[src/rtl/mips_pkg.sv]
// Shared definitions for the MIPS instruction fetch stage: fetch FSM states,
// opcode field position and the default reset PC.
package mips_pkg;

  typedef enum logic [2:0] {
    IDLE = 3'd0,
    REQ  = 3'd1,
    WAIT = 3'd2,
    HOLD = 3'd3,
    HALT = 3'd4
  } fetch_state_e;

  localparam int          OPC_MSB          = 31;
  localparam int          OPC_LSB          = 26;
  localparam logic [31:0] DEFAULT_RESET_PC = 32'h0000_0000;

  // Clears the two byte-offset bits so every fetch address is word aligned.
  function automatic logic [31:0] word_align(input logic [31:0] addr);
    return addr & 32'hFFFF_FFFC;
  endfunction

endpackage

[src/rtl/fetch_pc_reg.sv]
// Program counter register: reset to RESET_PC, load on redirect, step by 4.
// Load takes priority over increment; arithmetic wraps modulo 2^32.
module fetch_pc_reg
  import mips_pkg::*;
#(
  parameter logic [31:0] RESET_PC = DEFAULT_RESET_PC
) (
  input  logic        clk,
  input  logic        rst_n,
  input  logic        load_en,
  input  logic [31:0] load_pc,
  input  logic        inc_en,
  output logic [31:0] pc,
  output logic [31:0] pc_next_seq
);

  logic [31:0] pc_q;
  logic [31:0] pc_d;

  assign pc_next_seq = pc_q + 32'd4;
  assign pc          = pc_q;

  always_comb begin
    pc_d = pc_q;
    if (load_en) begin
      pc_d = word_align(load_pc);
    end else if (inc_en) begin
      pc_d = pc_next_seq;
    end
  end

  always_ff @(posedge clk or negedge rst_n) begin
    if (!rst_n) begin
      pc_q <= word_align(RESET_PC);
    end else begin
      pc_q <= pc_d;
    end
  end

endmodule

[src/rtl/inst_fetch.sv]
// Instruction fetch stage: one outstanding imem request, sequential PC+4,
// downstream redirects. Build with FETCH_ALIGN_CHK_EN to halt on misaligned targets.
//
// state | meaning
// IDLE  | just out of reset, no request
// REQ   | imem_req high at pc, waiting for imem_ready
// WAIT  | request accepted, waiting for imem_rvalid (drop discards it)
// HOLD  | instruction presented to decode until id_ready
// HALT  | misaligned redirect seen, frozen until reset
module inst_fetch
  import mips_pkg::*;
#(
  parameter logic [31:0] RESET_PC = DEFAULT_RESET_PC
) (
  input  logic        clk,
  input  logic        rst_n,
  output logic        imem_req,
  output logic [31:0] imem_addr,
  input  logic        imem_ready,
  input  logic        imem_rvalid,
  input  logic [31:0] imem_rdata,
  output logic        inst_valid,
  output logic [31:0] inst,
  output logic [5:0]  opcode,
  output logic [31:0] inst_pc,
  output logic [31:0] pc_plus4,
  input  logic        id_ready,
`ifdef FETCH_ALIGN_CHK_EN
  output logic        fetch_misalign,
`endif
  input  logic        redirect_valid,
  input  logic [31:0] redirect_target
);

  fetch_state_e state_q, state_d;
  logic         drop_q, drop_d;
  logic         inst_valid_q, inst_valid_d;
  logic [31:0]  inst_q, inst_d;
  logic [31:0]  inst_pc_q, inst_pc_d;
  logic [31:0]  pc_plus4_q, pc_plus4_d;
  logic         redir_act;
  logic         pc_load;
  logic         pc_inc;
  logic [31:0]  pc;
  logic [31:0]  pc_seq;
`ifdef FETCH_ALIGN_CHK_EN
  logic         misalign_q, misalign_d;
`endif

  fetch_pc_reg #(.RESET_PC(RESET_PC)) u_pc (
    .clk         (clk),
    .rst_n       (rst_n),
    .load_en     (pc_load),
    .load_pc     (redirect_target),
    .inc_en      (pc_inc),
    .pc          (pc),
    .pc_next_seq (pc_seq)
  );

  assign redir_act = redirect_valid && (state_q != IDLE) && (state_q != HALT);

  always_comb begin
    state_d      = state_q;
    drop_d       = drop_q;
    inst_valid_d = inst_valid_q;
    inst_d       = inst_q;
    inst_pc_d    = inst_pc_q;
    pc_plus4_d   = pc_plus4_q;
    pc_load      = 1'b0;
    pc_inc       = 1'b0;
`ifdef FETCH_ALIGN_CHK_EN
    misalign_d   = misalign_q;
`endif
    case (state_q)
      IDLE: state_d = REQ;
      REQ: begin
        if (imem_ready) begin
          state_d = WAIT;
          drop_d  = redir_act;
        end
      end
      WAIT: begin
        if (imem_rvalid) begin
          state_d = REQ;
          drop_d  = 1'b0;
          if (!drop_q && !redir_act) begin
            inst_d       = imem_rdata;
            inst_pc_d    = pc;
            pc_plus4_d   = pc_seq;
            inst_valid_d = 1'b1;
            pc_inc       = 1'b1;
            state_d      = HOLD;
          end
        end else if (redir_act) begin
          drop_d = 1'b1;
        end
      end
      HOLD: begin
        if (id_ready || redir_act) begin
          inst_valid_d = 1'b0;
          state_d      = REQ;
        end
      end
      HALT: state_d = HALT;
      default: state_d = IDLE;
    endcase
    // A redirect squashes whatever is held; the state-specific part is above.
    if (redir_act) begin
      pc_load      = 1'b1;
      inst_valid_d = 1'b0;
`ifdef FETCH_ALIGN_CHK_EN
      if (redirect_target[1:0] != 2'b00) begin
        misalign_d = 1'b1;
        drop_d     = 1'b0;
        state_d    = HALT;
      end
`endif
    end
  end

  always_ff @(posedge clk or negedge rst_n) begin
    if (!rst_n) begin
      state_q      <= IDLE;
      drop_q       <= 1'b0;
      inst_valid_q <= 1'b0;
      inst_q       <= 32'h0;
      inst_pc_q    <= 32'h0;
      pc_plus4_q   <= 32'h0;
    end else begin
      state_q      <= state_d;
      drop_q       <= drop_d;
      inst_valid_q <= inst_valid_d;
      inst_q       <= inst_d;
      inst_pc_q    <= inst_pc_d;
      pc_plus4_q   <= pc_plus4_d;
    end
  end

`ifdef FETCH_ALIGN_CHK_EN
  always_ff @(posedge clk or negedge rst_n) begin
    if (!rst_n) begin
      misalign_q <= 1'b0;
    end else begin
      misalign_q <= misalign_d;
    end
  end

  assign fetch_misalign = misalign_q;
`endif

  assign imem_req   = (state_q == REQ);
  assign imem_addr  = pc;
  assign inst_valid = inst_valid_q;
  assign inst       = inst_q;
  assign opcode     = inst_q[OPC_MSB:OPC_LSB];
  assign inst_pc    = inst_pc_q;
  assign pc_plus4   = pc_plus4_q;

endmodule

[config.mk]
export PLATFORM = asap7
export DESIGN_NAME = inst_fetch
export DESIGN_NICKNAME = d
export VERILOG_FILES = /design/src/rtl/mips_pkg.sv /design/src/rtl/fetch_pc_reg.sv /design/src/rtl/inst_fetch.sv
export SDC_FILE = /design/constraint.sdc
export NUM_CORES = 1
export LEC_CHECK = 0
export BUFFER_PORTS_ARGS = -buffer_cell BUFx2_ASAP7_75t_R
export CORE_UTILIZATION = 48
export CORNER = WC
export DETAILED_ROUTE_END_ITERATION = 8
export GPL_ROUTABILITY_DRIVEN = 0
export PLACE_DENSITY = 0.78
export RECOVER_POWER = 25
export SETUP_SLACK_MARGIN = 15.0
export SLEW_MARGIN = 20
export SYNTH_ARGS = -nofsm -noshare
export SYNTH_HDL_FRONTEND = slang
export SYNTH_SLANG_ARGS = --single-unit
export TNS_END_PERCENT = 20
[constraint.sdc]
# times in ps, capacitances in fF
create_clock -name clk -period 480 [get_ports clk]
set_input_delay 0 -clock clk [delete_from_list [all_inputs] [get_ports clk]]
set_output_delay 0 -clock clk [all_outputs]
set_load 0.5 [all_outputs]
==> flow_metrics.tcl, run 1 <==
set metrics [dict create \
    violations "max-slew violations" \
    synth_warnings 1 \
    io_buffers 197 \
    syn2layout_area_growth_pct 49.6 \
    core_area_um2 191 \
    r2r_slack_ps 17 \
    power.share.combinational_pct 43.1 \
    nets 1322 \
    grt_usage_pct 12.2 \
    worstPathArrival_ps 571 \
    async_flop_share_pct 100 \
    htree_levels 4 \
    tightest_slew_ps 359 \
    synth_ff_type "DFFASRHQNx1" \
    ys_seq_area_share_pct 51.7 \
    grt_first_pass_wirelength_mm 3.91 \
    clk_pin_slew_ps 21 \
    holdCritStartpoint "redirect_target[19]" \
    ios 206 \
    die_h_um 15.9 \
    fp.dieW_um 15.9 \
    path_class "flop to flop" \
    power_mw 1.23 \
    finalCriticalPeriod_ps 463 \
    post-place-ws_ps 23.1 \
    synth_compound_area_share_pct 20.8 \
    syn_area_um2 93.1 \
    wl_per_cell_um 1.83 \
    skew_ps 7.72 \
    synth_simple_gate_area_share_pct 16.3 \
    drc 0 \
    required_ps 588 \
    endpoint "u_pc.pc[18]$_DFFE_PN0P_" \
    finalHoldViolations 0 \
    intPower_mw 0.847 \
    start_kind "flop" \
    cts_inserted_buffers 17 \
    ir_worst_vdd_uv 3050 \
    start_util_pct 48.7 \
    syn_inst 668 \
    cts_root_buf "BUFx4" \
    cts_tree "built" \
    hpwl_mm 1.64 \
    r2r-start "u_pc.pc[11]$_DFFE_PN0P_" \
    synth_cell_types 34 \
    hold_class "primary input to flop" \
    crit_path_end_kind "flop" \
    cp_max_fo 3 \
    pwr-share-clk_pct 20.8 \
    fmax_mhz 2160 \
    synthAdderAreaFrac_pct 0 \
    fp-row-count 51 \
    p_leak_nw 1520 \
    grt_pass1_vias 8105 \
    insertion_delay_ps 121 \
    synth.avg_cell_area_um2 0.139 \
    period_share_pct 96.5 \
    crit_start "u_pc.pc[11]$_DFFE_PN0P_" \
    worst_slack_ps 17.0 \
    power_switching_mw 0.382 \
    max_cap_viol_count 0 \
    rsz0062_at_grt "yes" \
    drive_gt1_share_pct 49.6 \
    vias 8536 \
    seq_power_share_pct 36.1 \
    finalSetupViolCount 0 \
    viasPerCell 6.25 \
    ys_ff_latch 127 \
    drtIter0Drc 219 \
    synth-xor-area-share_pct 0.689 \
    wl_mm 2.50 \
    reg2reg_depth 6 \
    power_per_cell_area_mw_per_mm2 8840 \
    switching_share_pct 31.1 \
    grt_overflow_total 0 \
    status "finished with violations" \
    maxSlewHeadroom_pct -12.1 \
    clk_path_buf_depth 2 \
    first_pass_iters 4 \
    clock_sinks 127 \
    grt_max_degree 52 \
    diodes 0 \
    synth_comb_area_leader "compound AO/OA/AOI/OAI gates" \
    maxSlewViolCount 49 \
    postRouteAntennaNets 0 \
    whs_ps 5.71 \
    r2r-end "u_pc.pc[18]$_DFFE_PN0P_" \
    dieArea_um2 254 \
    timing.setup.tns_ps 0 \
]
## critical path: stages, from the launching register on
cell and delay [ps]:
DFFASRHQNx1 101, BUFx2 40, OR4x1 68, OR2x2 49, OR5x1 81, OA211x2 62
AO221x1 48
## cells in the mapped netlist, drive strengths merged (9+ instances only)
cell	count	area, µm²
AO32	9	1.05
AO21	86	7.54
INV	136	5.95
AO221	13	1.90
NAND2	38	3.32
OR4	15	1.53
OR3	16	1.40
AND3	14	1.22
AOI21	9	1.05
BUF	50	3.81
OAI21	14	1.63
OA21	34	3.47
AND2	55	4.81
DFFASRHQN	127	48.1
## layout make-up
class,instances,area [µm²]
Tie cell,133,5.82
Inverter,136,5.95
Clock inverter,3,0.233
Multi-Input combinational cell,353,35.2
Timing Repair Buffer,484,36.1
Sequential cell,127,48.1
Clock buffer,27,4.90
Fill cell,972,51.8
Tap cell,102,2.97
## registers in the layout, summed over array words and instances, names as in the netlist
name	flops
inst	32
inst_pc	30
drop_q	1
pc_plus4	30
state_q	3
inst_valid	1
u_pc.pc	30
## power by group through the flow
stage | combinational, mW | clock, mW | sequential (mW)
after floorplan | 0.279 | 0 | 0.454
after global placement | 0.478 | 0 | 0.447
after detailed placement | 0.481 | 0 | 0.450
after CTS | 0.519 | 0.259 | 0.445
after global routing | 0.561 | 0.267 | 0.450
final | 0.531 | 0.256 | 0.444
## worst min-delay path by stage
| stage | to | slack, ps | cells past startpoint |
|---|---|---|---|
| after global routing | u_pc.pc[7]$_DFFE_PN0P_ | 2 | 5 |
| final | u_pc.pc[19]$_DFFE_PN0P_ | 6 | 7 |
| after CTS | u_pc.pc[19]$_DFFE_PN0P_ | 0.9 | 7 |
| after detailed placement | u_pc.pc[29]$_DFFE_PN0P_ | 38 | 3 |
| after floorplan | drop_q$_DFFE_PN0P_ | -28 | 0 |
| after global placement | u_pc.pc[29]$_DFFE_PN0P_ | 37 | 3 |
## cells by family after synthesis
group	count (synthesis)
buffers and inverters	186
AOI/OAI and AO/OA	184
and+or+nand+nor	165
DFF	127
xor gates and xnor gates	4
other	2
## metal layers
metal / up-vias / routed length (µm) / GRT usage, %
M1: 3200 / - / -
M2: 4547 / 779 / 25.7
M3: 642 / 1260 / 25.9
M4: 147 / 311 / 3.74
M5: 0 / 146 / 4.19
M6: 0 / 0 / 0
M7: - / 0 / 0
## layout by cell type (no fill, tap or decap), types with 2 or more instances in the layout
master and count:
XNOR2x2 4, AO221x1 13, NOR3x1 4, AND2x2 55, OAI21x1 14, BUFx4 2, OR4x1 14, INVx1 136
OR3x1 16, AO222x2 2, TIELOx1 6, INVx3 2, BUFx5 2, AO21x1 85, AOI211x1 3, OA211x2 6
BUFx6f 8, OR5x1 6, BUFx8 4, AOI21x1 9, DFFASRHQNx1 127, BUFx3 6, NAND2x1 38, OR2x2 8
BUFx2 469, TIEHIx1 127, AND3x1 14, AO32x1 9, AO22x1 4, OA21x2 34, BUFx10 19, NOR2x1 7
## per-stage QoR
step / std cells / instance area (µm²) / util, %
after floorplan: 799 / 98.9 / -
after global placement: 1101 / 117 / 61.3
after detailed placement: 1101 / 117 / 61.3
after CTS: 1354 / 139 / 72.5
after global routing: 1365 / 139 / 72.9
final: 1365 / 139 / 72.9
## repair_timing
item	4_1_cts	5_1_grt
endpoints found under the hold margin	142	1
setup buffers	0	10
hold buffers	223	1
setup endpoints to repair	0	24
Note: power is estimated with default switching activity, not from simulation.
==> run 2, diff against run 1 <==
--- a/config.mk
+++ b/config.mk
@@ -6,6 +6,7 @@
 export NUM_CORES = 1
 export LEC_CHECK = 0
 export BUFFER_PORTS_ARGS = -buffer_cell BUFx2_ASAP7_75t_R
+export CORE_ASPECT_RATIO = 0.7
 export CORE_UTILIZATION = 48
 export CORNER = WC
 export DETAILED_ROUTE_END_ITERATION = 8
==> run 2 against run 1 <==
Net effect:
- the flow still finishes with violations (max-slew violations)
- register-to-register slack worse by 5 ps
- setup slack worse by 5.0 ps
- combinational power about the same
- sequential share of layout area up 0.091 points
- die area up 0.35%
- critical path depth up 1
- count of clock-buffer cells in the layout down 8
- critical path type unchanged
==> flow_metrics.tcl, run 2 (same netlist as run 1, synthesis figures left out) <==
set metrics [dict create \
    viasPerCell 6.49 \
    finalSetupViolCount 0 \
    max_cap_viol_count 0 \
    finalCriticalPeriod_ps 468 \
    tightest_slew_ps 337 \
    power_per_cell_area_mw_per_mm2 8910 \
    ir_worst_vdd_uv 7400 \
    crit_path_end_kind "flop" \
    skew_ps 14.7 \
    cp_max_fo 32 \
    finalHoldViolations 0 \
    power_mw 1.24 \
    drc 0 \
    ios 206 \
    worst_slack_ps 12.0 \
    cts_root_buf "BUFx4" \
    crit_start "drop_q$_DFFE_PN0P_" \
    violations "max-slew violations" \
    seq_power_share_pct 36.4 \
    r2r-start "drop_q$_DFFE_PN0P_" \
    status "finished with violations" \
    fin_area_um2 139 \
    maxSlewViolCount 50 \
    place_area_um2 116 \
    fp-row-count 42 \
    clock_sinks 127 \
    start_util_pct 49.5 \
    power_switching_mw 0.413 \
    first_pass_iters 4 \
    holdCritStartpoint "imem_rdata[6]" \
    nets 1324 \
    postRouteAntennaNets 0 \
    cts_tree "built" \
    post-place-ws_ps 24.2 \
    crit_path_cell_trace "AND2x2, AND5x1, BUFx6f, AND2x2, OA21x2, AO221x1, BUFx2" \
    critPathSlowestCell "DFFASRHQNx1" \
    htree_levels 4 \
    grt_first_pass_wirelength_mm 4.07 \
    drtIter0Drc 252 \
    die_h_um 13.7 \
    clk_path_buf_depth 2 \
    start_kind "flop" \
    drive_gt1_share_pct 49.7 \
    largest_reg_flops 32 \
    grt_usage_pct 12.8 \
    fp.dieW_um 18.6 \
    max_stage_delay_ps 109 \
    grt_max_degree 54 \
    vias 8768 \
    grt_pass1_vias 8047 \
    rsz0062_at_grt "yes" \
    hold_class "primary input to flop" \
    final_common_cell "BUFx2" \
    dieArea_um2 255 \
    path_class "flop to flop" \
    required_ps 576 \
    period_share_pct 97.5 \
    wl_per_cell_um 1.99 \
    worstPathArrival_ps 564 \
    syn2layout_area_growth_pct 49.2 \
    io_buffers 197 \
    fmax_mhz 2140 \
    intPower_mw 0.823 \
    wl_mm 2.69 \
    p_leak_nw 1510 \
    diodes 0 \
    cts_inserted_buffers 17 \
    hpwl_mm 1.74 \
    grt_overflow_total 0 \
    switching_share_pct 33.4 \
    power.share.combinational_pct 43.0 \
    insertion_delay_ps 131 \
    core_area_um2 188 \
    final_cell_mix "BUFx2 (476), INVx1 (136), DFFASRHQNx1 (127), TIEHIx1 (127), AO21x1 (85)" \
    clk_pin_slew_ps 24 \
    whs_ps 3.92 \
    crit_top_cell "AND2x2" \
    maxSlewHeadroom_pct -5.34 \
    pwr-share-clk_pct 20.6 \
]
==> run 2: changes by cell type in the layout (fill, tap and decap cells not counted), moves of 2 or more <==
| cell | delta |
|---|---|
| INVx5 | +5 |
| BUFx8 | -3 |
| BUFx6f | -3 |
| BUFx3 | -2 |
| BUFx2 | +7 |
| BUFx5 | -2 |
==> run 2: layout make-up <==
type                            count  area (µm²)
Multi-Input combinational cell    353        35.2
Inverter                          136        5.95
Fill cell                         871        49.1
Tap cell                           84        2.45
Timing Repair Buffer              486        36.0
Clock buffer                       19        3.75
Clock inverter                     13        1.69
Tie cell                          133        5.82
Sequential cell                   127        48.1
==> run 2: power groups by stage <==
stage	registers (mW)	logic, mW	clock network (mW)
4_1_cts	0.449	0.520	0.255
6_report	0.450	0.532	0.255
2_1_floorplan	0.454	0.279	0
5_1_grt	0.456	0.562	0.264
3_5_place_dp	0.454	0.480	0
3_3_place_gp	0.451	0.476	0
==> run 2: worst paths after layout <==
| check | end | slack (ps) | cells past startpoint |
|---|---|---|---|
| worst min-delay path | inst[6]$_DFFE_PN0P_ | 4 | 6 |
| min in group asynchronous | pc_plus4[25]$_DFFE_PN0P_ | 52 | 6 |
| max in group asynchronous | pc_plus4[16]$_DFFE_PN0P_ | 311 | 7 |
| worst max register to register | u_pc.pc[3]$_DFFE_PN0P_ | 12 | 7 |
| worst max-delay path | u_pc.pc[3]$_DFFE_PN0P_ | 12 | 7 |
| worst min register to register | inst_pc[2]$_DFFE_PN0P_ | 84 | 1 |
==> run 2: repair_timing <==
action                     in CTS  in global routing
setup buffers                   0                  6
hold endpoints to repair      111                 29
setup endpoints to repair       0                 39
hold buffers                  223                 11
==> run 2: worst max-delay path, delay by kind of cell (launching register included) <==
family | cells | cell delay (ps)
AOI/OAI and AO/OA | 2 | 62
DFF | 1 | 109
and+or+nand+nor | 3 | 168
buffers and inverters | 2 | 83
==> run 2: per-stage QoR <==
stage	cells	TNS, ps	util, %
6_report	1351	0	73.9
3_3_place_gp	1079	0	61.7
2_1_floorplan	799	-9.02	-
3_5_place_dp	1079	0	61.7
5_1_grt	1351	0	73.9
4_1_cts	1334	0	73.2
==> run 2: per-layer routing <==
metal  global-route usage [%]  vias up  wire length (µm)
M1                          -     3206                 -
M2                       29.4     4585               858
M3                       23.7      851              1230
M4                       6.80      126               488
M5                       3.73        0               112
M6                          0        0                 0
M7                          0        -                 0
==> run 3, diff against run 2 <==
--- a/config.mk
+++ b/config.mk
@@ -5,9 +5,10 @@
 export SDC_FILE = /design/constraint.sdc
 export NUM_CORES = 1
 export LEC_CHECK = 0
+export ABC_AREA = 1
 export BUFFER_PORTS_ARGS = -buffer_cell BUFx2_ASAP7_75t_R
 export CORE_ASPECT_RATIO = 0.7
-export CORE_UTILIZATION = 48
+export CORE_UTILIZATION = 49
 export CORNER = WC
 export DETAILED_ROUTE_END_ITERATION = 8
 export GPL_ROUTABILITY_DRIVEN = 0
==> run 3 against run 2 <==
Net effect:
- the flow still finishes with violations (max-slew violations)
- clock power is 3% lower
- area after synthesis increased by 9.2%
- non-clock buffer count shrank 17
- synthesized cell count increased by 10%
- first-iteration DRC count down 38%
- combinational power is 23% higher
- largest power group unchanged
==> flow_metrics.tcl, run 3 <==
set metrics [dict create \
    clk_path_buf_depth 2 \
    status "finished with violations" \
    async_flop_share_pct 100 \
    grt_usage_pct 11.4 \
    syn_area_um2 102 \
    crit_path_end_kind "flop" \
    final_common_cell "BUFx2" \
    wl_mm 2.52 \
    drtIter0Drc 156 \
    maxSlewHeadroom_pct -11.2 \
    largest_reg_flops 32 \
    p_leak_nw 1400 \
    max_stage_delay_ps 118 \
    ios 206 \
    insertion_delay_ps 124 \
    tightest_slew_ps 356 \
    synth.avg_cell_area_um2 0.138 \
    grt_pass1_vias 8100 \
    synth.area.top_cells "DFFASRHQNx1 (47%), NOR2x1 (9.8%), OAI21x1 (6.5%)" \
    finalSetupViolCount 0 \
    rsz0062_at_grt "yes" \
    htree_levels 4 \
    cts_setup_buffers 0 \
    hold_class "primary input to flop" \
    synth_top_area_share_pct 47.3 \
    violations "max-slew violations" \
    cts_inserted_buffers 17 \
    skew_ps 8.09 \
    period_share_pct 94.8 \
    synth_warnings 1 \
    io_buffers 197 \
    finalCriticalPeriod_ps 455 \
    synth_cell_types 29 \
    grt_first_pass_wirelength_mm 3.94 \
    diodes 0 \
    finalHoldViolations 0 \
    cts_tree "built" \
    synth_ff_type "DFFASRHQNx1" \
    critPathSlowestCell "DFFASRHQNx1" \
    synth.most_common_cell "INVx1" \
    reg2reg_depth 7 \
    die_h_um 14.1 \
    crit_path_cell_trace "NOR2x2, NAND2x2, NOR2x2, NAND2x2, BUFx2, NAND2x1, NAND2x2" \
    first_pass_iters 4 \
    post-place-ws_ps 34.2 \
    wl_m4_um 327 \
    worst_slack_ps 24.8 \
    m2_length_um 910 \
    syn2layout_area_growth_pct 43.1 \
    ys_seq_area_share_pct 47.3 \
    required_ps 570 \
    wl_per_cell_um 1.78 \
    final_cell_mix "BUFx2 (458), INVx1 (135), DFFASRHQNx1 (127), TIEHIx1 (127), NOR2x1 (114)" \
    timing.setup.tns_ps 0 \
    fp.dieW_um 19.2 \
    power_mw 1.42 \
    grt_overflow_total 0 \
    core_area_um2 204 \
    start_util_pct 49.9 \
    max_cap_viol_count 0 \
    cts_root_buf "BUFx4" \
    clock_sinks 127 \
    fmax_mhz 2200 \
    worstPathArrival_ps 545 \
    hpwl_mm 1.69 \
    synth_common_cells "INVx1 (135), DFFASRHQNx1 (127), NOR2x1 (114)" \
    clk_pin_slew_ps 23 \
    postRouteAntennaNets 0 \
    nets 1386 \
    whs_ps 6.11 \
    path_class "flop to flop" \
    drive_gt1_share_pct 42.7 \
    ir_worst_vdd_uv 3040 \
    hold_depth 7 \
    dieArea_um2 270 \
    maxSlewViolCount 52 \
    drc 0 \
    crit_top_cell "NAND2x2" \
    ys_ff_latch 127 \
    cp_max_fo 11 \
    fp-row-count 44 \
    power_per_cell_area_mw_per_mm2 9750 \
    start_kind "flop" \
    viasPerCell 6.05 \
    dr_wl_m3_mm 1.18 \
    vias 8570 \
    syn_inst 738 \
    yosysTopAreaCell "DFFASRHQNx1" \
    grt_max_degree 52 \
]
## run 3: changes by cell type after synthesis, sizes merged, moves of 9 or more
cell   delta
AO221    -13
AND3     -10
AOI21    +16
NAND2    +45
OA21     -30
AND2     -25
AOI22    +11
BUF       -9
OR4      -15
OR3      -12
AO21     -14
NOR2    +113
OAI21    +43
AO32      -9
## run 3: path summary, 6_finish.rpt
path | slack, ps | end | start
setup / recovery | 25 | pc_plus4[12]$_DFFE_PN0P_ | state_q[1]$_DFFE_PN0P_
hold / removal | 6 | u_pc.pc[8]$_DFFE_PN0P_ | redirect_target[8]
setup reg to reg | 25 | pc_plus4[12]$_DFFE_PN0P_ | state_q[1]$_DFFE_PN0P_
hold reg to reg | 83 | pc_plus4[7]$_DFFE_PN0P_ | pc_plus4[7]$_DFFE_PN0P_
max in group asynchronous | 299 | u_pc.pc[6]$_DFFE_PN0P_ | rst_n
min in group asynchronous | 63 | u_pc.pc[30]$_DFFE_PN0P_ | rst_n
## run 3: logic make-up (layout without fill, tap and decap cells)
logic type / Yosys count / count (layout) / share of synthesized area, %
and+or+nand+nor: 246 / 246 / 22.6
DFF: 127 / 127 / 47.3
other: 2 / 133 / 0.0860
AOI/OAI and AO/OA: 174 / 174 / 18.3
xor gates and xnor gates: 6 / 6 / 0.946
buffers and inverters: 183 / 643 / 10.7
## run 3: layout make-up
type,count,area (µm²)
clock buffers,18,3.57
clock inverters,14,1.72
fillers,972,58.5
inverters,142,6.33
multi-input cells,426,42.6
flip-flops and latches,127,48.1
well taps,88,2.57
tie cells,133,5.82
repair buffers,469,34.8
## run 3: power breakdown
| part | switching [mW] | total [mW] | leakage, nW | internal, mW |
|---|---|---|---|---|
| clock | 0.113 | 0.248 | 95.3 | 0.135 |
| sequential | 0.101 | 0.520 | 299 | 0.419 |
| combinational | 0.314 | 0.652 | 1010 | 0.336 |
## run 3: repair_timing
action,CTS,global route
hold endpoints to repair,121,17
endpoints found under the setup margin,0,3
hold buffers,234,18
## run 3: routing by layer
metal	up-vias	GRT usage (%)	part of all wire, %
M7	-	0	0
M2	4524	27.6	36
M6	0	0	0
M4	123	3.54	13
M5	0	3.38	3.9
M1	3266	-	-
M3	657	21.7	47
## run 3: stage by stage
stage | std cells | util, % | instance area [µm²]
after floorplan | 869 | - | 107
after global placement | 1133 | 59.8 | 122
after detailed placement | 1133 | 59.8 | 122
after CTS | 1399 | 70.8 | 144
after global routing | 1417 | 71.3 | 146
final | 1417 | 71.3 | 146
## run 3: critical path, delay by kind of cell, from the launching register on
kind / cells / cell delay (ps)
buf+inv: 1 / 70
simple gates: 6 / 229
flops: 1 / 118
